===== src/rtl/initial_logic_if.sv =====
// Bus between the routing block, the main input FIFO and the two VC FIFOs.
// The master modport is the routing block; the slave modport is the FIFO/status side.
interface initial_logic_if;
    logic [5:0] data_in_main;
    logic       empty_main;
    logic       almost_full_VC0;
    logic       almost_full_VC1;
    logic       full_VC0;
    logic       full_VC1;
    logic       pop_main;
    logic       push_VC0;
    logic       push_VC1;
    logic [5:0] data_out_VC0;
    logic [5:0] data_out_VC1;
    logic       error;
    logic       idle;
    logic [1:0] state;
    logic [7:0] count_VC0;
    logic [7:0] count_VC1;

    modport master (
        input  data_in_main, empty_main, almost_full_VC0, almost_full_VC1, full_VC0, full_VC1,
        output pop_main, push_VC0, push_VC1, data_out_VC0, data_out_VC1,
        output error, idle, state, count_VC0, count_VC1
    );

    modport slave (
        output data_in_main, empty_main, almost_full_VC0, almost_full_VC1, full_VC0, full_VC1,
        input  pop_main, push_VC0, push_VC1, data_out_VC0, data_out_VC1,
        input  error, idle, state, count_VC0, count_VC1
    );
endinterface


===== src/rtl/initial_logic.sv =====
// Routes words from the main FIFO to one of two VC FIFOs, selected by one bit of each word.
// Push follows pop by one cycle; an overflow locks the block in ERROR until reset.
module initial_logic #(
    parameter int unsigned VC_SEL_BIT = 4
) (
    input logic            clk,
    input logic            reset_L,
    initial_logic_if.master bus
);

    typedef enum logic [1:0] {
        StReset  = 2'b00,
        StIdle   = 2'b01,
        StActive = 2'b10,
        StError  = 2'b11
    } state_e;

    state_e     state_q, state_d;
    logic       push_vc0_q, push_vc0_d;
    logic       push_vc1_q, push_vc1_d;
    logic [5:0] data_vc0_q, data_vc0_d;
    logic [5:0] data_vc1_q, data_vc1_d;
    logic [7:0] count_vc0_q, count_vc0_d;
    logic [7:0] count_vc1_q, count_vc1_d;
    logic       error_q, error_d;
    logic       idle_q, idle_d;

    logic dest;
    logic af_dest;
    logic overflow;
    logic pop;

    assign dest     = bus.data_in_main[VC_SEL_BIT];
    assign af_dest  = dest ? bus.almost_full_VC1 : bus.almost_full_VC0;
    assign overflow = (push_vc0_q & bus.full_VC0) | (push_vc1_q & bus.full_VC1);
    assign pop      = (state_q == StActive) & ~bus.empty_main & ~af_dest & ~overflow;

    always_comb begin
        state_d     = state_q;
        push_vc0_d  = 1'b0;
        push_vc1_d  = 1'b0;
        data_vc0_d  = data_vc0_q;
        data_vc1_d  = data_vc1_q;
        count_vc0_d = count_vc0_q;
        count_vc1_d = count_vc1_q;
        error_d     = error_q | overflow;

        if (pop) begin
            if (dest) begin
                push_vc1_d = 1'b1;
                data_vc1_d = bus.data_in_main;
            end else begin
                push_vc0_d = 1'b1;
                data_vc0_d = bus.data_in_main;
            end
        end

        // Counters track completed pushes and freeze on the overflowing one.
        if (!overflow) begin
            if (push_vc0_q) count_vc0_d = count_vc0_q + 8'd1;
            if (push_vc1_q) count_vc1_d = count_vc1_q + 8'd1;
        end

        unique case (state_q)
            StReset:  state_d = StIdle;
            StIdle:   if (!bus.empty_main) state_d = StActive;
            StActive: if (bus.empty_main) state_d = StIdle;
            StError:  state_d = StError;
        endcase

        if (overflow) state_d = StError;

        idle_d = (state_d == StIdle);
    end

    always_ff @(posedge clk) begin
        if (!reset_L) begin
            state_q     <= StReset;
            push_vc0_q  <= 1'b0;
            push_vc1_q  <= 1'b0;
            data_vc0_q  <= 6'h00;
            data_vc1_q  <= 6'h00;
            count_vc0_q <= 8'h00;
            count_vc1_q <= 8'h00;
            error_q     <= 1'b0;
            idle_q      <= 1'b0;
        end else begin
            state_q     <= state_d;
            push_vc0_q  <= push_vc0_d;
            push_vc1_q  <= push_vc1_d;
            data_vc0_q  <= data_vc0_d;
            data_vc1_q  <= data_vc1_d;
            count_vc0_q <= count_vc0_d;
            count_vc1_q <= count_vc1_d;
            error_q     <= error_d;
            idle_q      <= idle_d;
        end
    end

    assign bus.pop_main     = pop;
    assign bus.push_VC0     = push_vc0_q;
    assign bus.push_VC1     = push_vc1_q;
    assign bus.data_out_VC0 = data_vc0_q;
    assign bus.data_out_VC1 = data_vc1_q;
    assign bus.count_VC0    = count_vc0_q;
    assign bus.count_VC1    = count_vc1_q;
    assign bus.error        = error_q;
    assign bus.idle         = idle_q;
    assign bus.state        = state_q;

endmodule


===== src/flat_wrapper.sv =====
// flat-port wrapper written by rule: the top's interface ports become plain ports
module initial_logic_flat 
#(
    parameter int unsigned VC_SEL_BIT = 4
)
  (clk, reset_L, bus_data_in_main, bus_empty_main, bus_almost_full_VC0, bus_almost_full_VC1, bus_full_VC0, bus_full_VC1, bus_pop_main, bus_push_VC0, bus_push_VC1, bus_data_out_VC0, bus_data_out_VC1, bus_error, bus_idle, bus_state, bus_count_VC0, bus_count_VC1);
  initial_logic_if bus_i ();
  input logic clk;
  input logic reset_L;
  input wire logic [$bits(bus_i.data_in_main)-1:0] bus_data_in_main;
  input wire logic [$bits(bus_i.empty_main)-1:0] bus_empty_main;
  input wire logic [$bits(bus_i.almost_full_VC0)-1:0] bus_almost_full_VC0;
  input wire logic [$bits(bus_i.almost_full_VC1)-1:0] bus_almost_full_VC1;
  input wire logic [$bits(bus_i.full_VC0)-1:0] bus_full_VC0;
  input wire logic [$bits(bus_i.full_VC1)-1:0] bus_full_VC1;
  output wire logic [$bits(bus_i.pop_main)-1:0] bus_pop_main;
  output wire logic [$bits(bus_i.push_VC0)-1:0] bus_push_VC0;
  output wire logic [$bits(bus_i.push_VC1)-1:0] bus_push_VC1;
  output wire logic [$bits(bus_i.data_out_VC0)-1:0] bus_data_out_VC0;
  output wire logic [$bits(bus_i.data_out_VC1)-1:0] bus_data_out_VC1;
  output wire logic [$bits(bus_i.error)-1:0] bus_error;
  output wire logic [$bits(bus_i.idle)-1:0] bus_idle;
  output wire logic [$bits(bus_i.state)-1:0] bus_state;
  output wire logic [$bits(bus_i.count_VC0)-1:0] bus_count_VC0;
  output wire logic [$bits(bus_i.count_VC1)-1:0] bus_count_VC1;
  assign bus_i.data_in_main = bus_data_in_main;
  assign bus_i.empty_main = bus_empty_main;
  assign bus_i.almost_full_VC0 = bus_almost_full_VC0;
  assign bus_i.almost_full_VC1 = bus_almost_full_VC1;
  assign bus_i.full_VC0 = bus_full_VC0;
  assign bus_i.full_VC1 = bus_full_VC1;
  assign bus_pop_main = bus_i.pop_main;
  assign bus_push_VC0 = bus_i.push_VC0;
  assign bus_push_VC1 = bus_i.push_VC1;
  assign bus_data_out_VC0 = bus_i.data_out_VC0;
  assign bus_data_out_VC1 = bus_i.data_out_VC1;
  assign bus_error = bus_i.error;
  assign bus_idle = bus_i.idle;
  assign bus_state = bus_i.state;
  assign bus_count_VC0 = bus_i.count_VC0;
  assign bus_count_VC1 = bus_i.count_VC1;
  initial_logic #(.VC_SEL_BIT(VC_SEL_BIT)) u_core (.clk(clk), .reset_L(reset_L), .bus(bus_i));
endmodule

===== config.mk =====
export PLATFORM = asap7
export DESIGN_NAME = initial_logic_flat
export DESIGN_NICKNAME = d
export VERILOG_FILES = /design/src/rtl/initial_logic_if.sv /design/src/rtl/initial_logic.sv /design/src/flat_wrapper.sv
export SDC_FILE = /design/constraint.sdc
export NUM_CORES = 1
export LEC_CHECK = 0
export CAP_MARGIN = 20
export CORE_AREA = 1 1 7.6 7.8
export CORNER = BC
export CTS_CLUSTER_DIAMETER = 10
export CTS_CLUSTER_SIZE = 20
export DETAILED_ROUTE_END_ITERATION = 8
export DIE_AREA = 0 0 8.6 8.8
export DONT_BUFFER_PORTS = 1
export PLACE_DENSITY = 0.82
export SLEW_MARGIN = 0
export SYNTH_ARGS = -nofsm -noshare
export SYNTH_HDL_FRONTEND = slang
export SYNTH_SLANG_ARGS = --single-unit

===== constraint.sdc =====
# times in ps, capacitances in fF
create_clock -name clk -period 140 [get_ports clk]
set_input_delay 28 -clock clk [delete_from_list [all_inputs] [get_ports clk]]
set_output_delay 28 -clock clk [all_outputs]
set_load 2 [all_outputs]

==> results of run 1 <==
==> cells in the mapped netlist, types with 5 or more instances <==
cell / count
DFFHQNx1: 33
AND3x1: 11
AOI21x1: 5
AND5x1: 11
BUFx2: 6
XNOR2x2: 5
AO31x2: 5
OR3x1: 8
AO21x1: 14
AND2x2: 16
INVx1: 36
==> routing by layer <==
metal	global-route usage, %	share of wire [%]	vias to the layer above
M7	0	0	-
M2	14.3	33	909
M1	-	-	707
M4	4.08	12	32
M3	16.7	49	121
M6	0	0	0
M5	3.33	5.5	0
==> stage by stage <==
step / setup TNS [ps] / power (µW) / utilization, % / hold WS (ps) / worst slack (ps)
global placement: -78.9 / 404 / 62.8 / 30.2 / -8.37
floorplan: -132 / 407 / - / 30.8 / -10.5
global route: -480 / 624 / 70.2 / 0.0744 / -27.8
finish: -385 / 613 / 70.2 / 1.24 / -24.5
detailed placement: -127 / 405 / 62.8 / 30.4 / -11.8
CTS: -348 / 604 / 67.1 / 0.0942 / -27.6
==> power by group <==
| part | leakage, µW | total (µW) | internal, µW | switching [µW] |
|---|---|---|---|---|
| Clock | 0.000397 | 202 | 78.1 | 124 |
| Combinational | 0.0152 | 50.8 | 26.5 | 24.3 |
| Sequential | 0.00542 | 360 | 357 | 2.13 |
| Total | 0.0211 | 613 | 462 | 151 |
==> area by class of cell <==
| cell class | instances | area (µm²) | area share [%] |
|---|---|---|---|
| sequential | 33 | 9.62 | 32.4 |
| multi-input combinational | 105 | 11.8 | 39.8 |
| clock buffer | 7 | 0.554 | 1.86 |
| clock inverter | 1 | 0.0729 | 0.245 |
| tie | 1 | 0.0437 | 0.147 |
| tap | 48 | 1.40 | 4.71 |
| timing repair buffer | 43 | 4.37 | 14.7 |
| inverter | 38 | 1.82 | 6.13 |
==> final timing paths <==
path,from,to,cells past startpoint
worst max-delay path,u_core.bus.push_VC1$_SDFF_PN0_,u_core.bus.count_VC1[6]$_SDFFE_PN0P_,5
worst min-delay path,bus_data_in_main[1],u_core.bus.data_out_VC0[1]$_SDFFE_PN0P_,2
worst min register to register,u_core.bus.data_out_VC1[4]$_SDFFE_PN0P_,u_core.bus.data_out_VC1[4]$_SDFFE_PN0P_,1
worst max register to register,u_core.bus.push_VC1$_SDFF_PN0_,u_core.bus.count_VC1[6]$_SDFFE_PN0P_,5
==> sequential cells by signal, summed over array words and instances, names as in the netlist <==
name and cells:
u_core.bus.count_VC0 8, u_core.bus.count_VC1 8, u_core.bus.data_out_VC0 5, u_core.bus.data_out_VC1 6, u_core.bus.error 1, u_core.bus.idle 1, u_core.bus.push_VC0 1, u_core.bus.push_VC1 1
u_core.bus.state 2
==> cells by family after synthesis <==
kind of cell    after synthesis  share of synthesized area [%]
compound gates               38                           20.8
xor+xnor                      5                           3.40
fa+ha+maj                     1                          0.557
buf+inv                      45                           9.65
flops                        33                           40.8
other cells                   1                          0.186
simple gates                 61                           24.6
==> critical path, stage by stage, from the launching register on <==
cell	delay, ps
DFFHQNx1	48
BUFx3	18
OR3x2	27
AO21x2	24
OR4x1	29
AOI21x1	10
==> what timing repair did <==
| item | CTS | global route |
|---|---|---|
| pin swaps | 14 | 12 |
| hold buffers | 4 | 2 |
| endpoints found under the hold margin | 20 | 2 |
| setup endpoints to repair | 25 | 41 |
| gates resized for setup | 4 | 20 |
| setup buffers | 8 | 8 |
==> out/qor.csv, run 1 <==
metric,value,unit
RD Place Congestion,0.546,
Synth top area share,40.8,%
vias per cell,6.41,
hold crit path type,in -> reg,
"most common cell after layout, fill and taps aside",DFFHQNx1,
die area,75.7,µm²
Max VDD drop,5980,µV
Leakage,0.0211,µW
Starting Density,55.7,%
WP data arrival,193,ps
wire per inst,1.78,µm
DP Area,26.6,µm²
H-tree depth,2,
final hold vios,0,
I/O pins,48,
fin crit share,118,%
CP Capture Type,flop,
Peak Freq,6.08,GHz
clock skew,3.57,ps
final net count,240,
final slew viol count,0,
# rows,24,
fillers,194,
M3 WL,242,µm
ratio of cells with drive above 1 in the final layout,43.9,%
Routed WL,490,µm
post-route setup slack,-24.5,ps
fin area,29.7,µm²
# setup viols final,31,
Mean Syn Cell Area,0.128,µm²
largest net degree at the start of global routing,23,
R2R setup slack,-25,ps
Worst setup SP type,flop,
CTS tree,built,
Die Span X,8.60,µm
status,"complete, but fails checks",
drc violations,0,
failing checks,setup timing,
post-synth top area cell,DFFHQNx1,
total global-route track usage,7.90,%
number of routed nets with antenna violations,0,
register area share after synthesis,40.8,%
"commonest cells after routing, fill and taps aside","DFFHQNx1, INVx1, BUFx3, AND2x2, AO21x1",
placed cell count,248,
TritonCTS Buffers,5,
port bufs,0,
Sink Count,33,
DP HPWL,351,µm
"Cell Area, Synth",23.6,µm²
core area,42.3,µm²
Cell Pwr Density,20600,nW/µm²
Clock Latency Late Sink,38,ps
final instance count without filler cells,276,
Post-synth ARST share,0,%
global route overflow,0,
routed vias,1769,
CP Data Required Time,169,ps
Yosys warnings,1,
crit path kind,reg -> reg,
ys flop type,DFFHQNx1,
Iter 0 DRT Violations,16,
Worst-Margin Slew,56.7,ps
number of max-cap violations,0,
ant diodes,0,
Tmin final,165,ps
maximum fanout along the worst path,4,
Die Y,8.80,µm
number of global-route vias before repair,1712,
Synth Register Bits,33,
M4 wire len,57,µm
M2 WL,162,µm
max_slew headroom,82.3,%
P&R area growth vs syn,26.0,%
library cells used by synthesis,32,
CTS clock-pin slew for the worst setup and hold paths,22,ps
root buffer cell,BUFx2,
Post-Synthesis Net Count,197,
first-pass GRT wire length,762,µm
dominant cells by area after synthesis,"DFFHQNx1, INVx1, AND2x2",
Post-Synthesis Cells,184,
CTS max path bufs,2,
unrepaired setup endpoints after global routing,yes,
first-pass iteration count of the detailed router,6,
(Power assumes the default switching activity.)
==> run 2: changes to the inputs <==
--- a/config.mk
+++ b/config.mk
@@ -6,14 +6,14 @@
 export NUM_CORES = 1
 export LEC_CHECK = 0
 export CAP_MARGIN = 20
-export CORE_AREA = 1 1 7.6 7.8
+export CORE_AREA = 1 1 8.5 8.7
 export CORNER = BC
 export CTS_CLUSTER_DIAMETER = 10
 export CTS_CLUSTER_SIZE = 20
 export DETAILED_ROUTE_END_ITERATION = 8
-export DIE_AREA = 0 0 8.6 8.8
+export DIE_AREA = 0 0 9.5 9.7
 export DONT_BUFFER_PORTS = 1
-export PLACE_DENSITY = 0.82
+export PLACE_DENSITY = 0.68
 export SLEW_MARGIN = 0
 export SYNTH_ARGS = -nofsm -noshare
 export SYNTH_HDL_FRONTEND = slang
==> out/qor.csv, run 2 (synthesized netlist as in run 1, its figures left out) <==
metric,value,unit
Worst setup SP type,flop,
Worst-Margin Slew,59.1,ps
final net count,236,
die area,92.2,µm²
Die Span X,9.50,µm
ant diodes,0,
# rows,28,
Sink Count,33,
TritonCTS Buffers,5,
vias per cell,6.24,
fin crit share,114,%
CP top delay family,flip-flops,
drc violations,0,
"Slowest-stage cell, CP",DFFHQNx1,
core area,56.3,µm²
crit path buf inv count,4,
Routed WL,467,µm
M3 WL,204,µm
post-place setup slack,-11.1,ps
CTS max path bufs,2,
fin area,29.3,µm²
Die Y,9.70,µm
RD Place Congestion,0.509,
area of the multi-input gates,12.0,µm²
Tmin final,159,ps
CP most frequent cell,BUFx6f,
I/O pins,48,
failing checks,setup timing,
fillers,303,
unrepaired setup endpoints after global routing,yes,
number of routed nets with antenna violations,0,
routed vias,1742,
worst path cell trace,INVx4 > BUFx6f > BUFx6f > BUFx6f,
Iter 0 DRT Violations,27,
first-pass GRT wire length,730,µm
H-tree depth,2,
WP data arrival,131,ps
maximum fanout along the worst path,4,
Clock Latency Late Sink,37,ps
Worst path max stage delay,49,ps
Peak Freq,6.29,GHz
global route overflow,0,
M4 wire len,49,µm
final slew viol count,0,
Overall Power,593,µW
DP Area,26.8,µm²
Leakage,0.0202,µW
final hold vios,0,
Max VDD drop,4630,µV
DP HPWL,335,µm
total global-route track usage,6.19,%
Cell Pwr Density,20200,nW/µm²
CTS clock-pin slew for the worst setup and hold paths,22,ps
# setup viols final,28,
post-route setup slack,-19.0,ps
Setup TNS,-199,ps
first-pass iteration count of the detailed router,2,
largest net degree at the start of global routing,23,
number of global-route vias before repair,1624,
number of max-cap violations,0,
P&R area growth vs syn,24.3,%
wire per inst,1.67,µm
Seq. cell area,9.62,µm²
crit path kind,reg -> out,
ratio of cells with drive above 1 in the final layout,43.5,%
CP Capture Type,primary output,
M2 WL,180,µm
status,"complete, but fails checks",
CTS tree,built,
port bufs,0,
hold crit path type,in -> reg,
CP Data Required Time,112,ps
clock skew,3.29,ps
"commonest cells after routing, fill and taps aside","INVx1, DFFHQNx1, BUFx3, AND2x2, AO21x1",
Starting Density,41.8,%
root buffer cell,BUFx2,
max_slew headroom,81.5,%
-- run 2: changes by cell type in the layout (fill, tap and decap cells not counted) --
cell / delta
NAND2x2: +1
AND3x1: -1
AO21x1: -1
INVx3: -2
BUFx2: -2
NAND2x1: -1
INVx1: +1
BUFx6f: -7
AO21x2: +1
AND3x4: +1
BUFx3: +5
-- run 2: path summary, 6_finish.rpt --
| path | end | cells past startpoint | from | slack (ps) |
|---|---|---|---|---|
| setup / recovery | bus_push_VC0 | 4 | u_core.bus.push_VC0$_SDFF_PN0_ | -19 |
| hold / removal | u_core.bus.data_out_VC0[1]$_SDFFE_PN0P_ | 2 | bus_data_in_main[1] | 2 |
| setup reg to reg | u_core.bus.data_out_VC1[3]$_SDFFE_PN0P_ | 5 | u_core.bus.push_VC1$_SDFF_PN0_ | -9 |
| hold reg to reg | u_core.bus.data_out_VC1[4]$_SDFFE_PN0P_ | 1 | u_core.bus.data_out_VC1[4]$_SDFFE_PN0P_ | 37 |
-- run 2: layout make-up --
type	instances	area share [%]
clock buffers	7	1.89
well taps	56	5.57
multi-input cells	105	41.0
tie cells	1	0.149
repair buffers	39	12.4
flip-flops and latches	33	32.8
inverters	38	6.12
-- run 2: power by group --
group          internal (µW)  switching (µW)  total, µW  leakage [µW]
Sequential               358            2.99        361       0.00542
Combinational           22.4            22.1       44.5        0.0145
Clock                   74.4             114        188      0.000348
Total                    454             139        593        0.0202
-- run 2: what timing repair did --
action | 4_1_cts | 5_1_grt
hold buffers | 4 | 0
resized for setup | 4 | 13
pin swaps | 12 | 10
hold endpoints to repair | 21 | 0
setup buffers | 7 | 7
endpoints found under the setup margin | 25 | 40
gates cloned | 0 | 0
-- run 2: worst reg2reg max path, stage by stage, from the launching register on --
cell and delay [ps]:
DFFHQNx1 48, INVx4 8, BUFx6f 14, AO22x2 21, OR4x2 38, AO21x2 22
-- run 2: layer usage --
layer / GRT usage (%) / share of wire (%) / up-vias
M5: 3.01 / 7.1 / 0
M7: 0 / 0 / -
M2: 13.2 / 39 / 909
M6: 0 / 0 / 0
M4: 3.33 / 10 / 41
M3: 11.1 / 44 / 94
M1: - / - / 698
-- run 2: stage by stage --
stage	hold WS, ps	util (%)	std cells
final	1.75	52.0	279
after global routing	0.224	52.0	279
after CTS	0.759	50.6	274
after detailed placement	31.4	47.6	256
after global placement	30.3	47.6	256
after floorplan	30.8	-	184
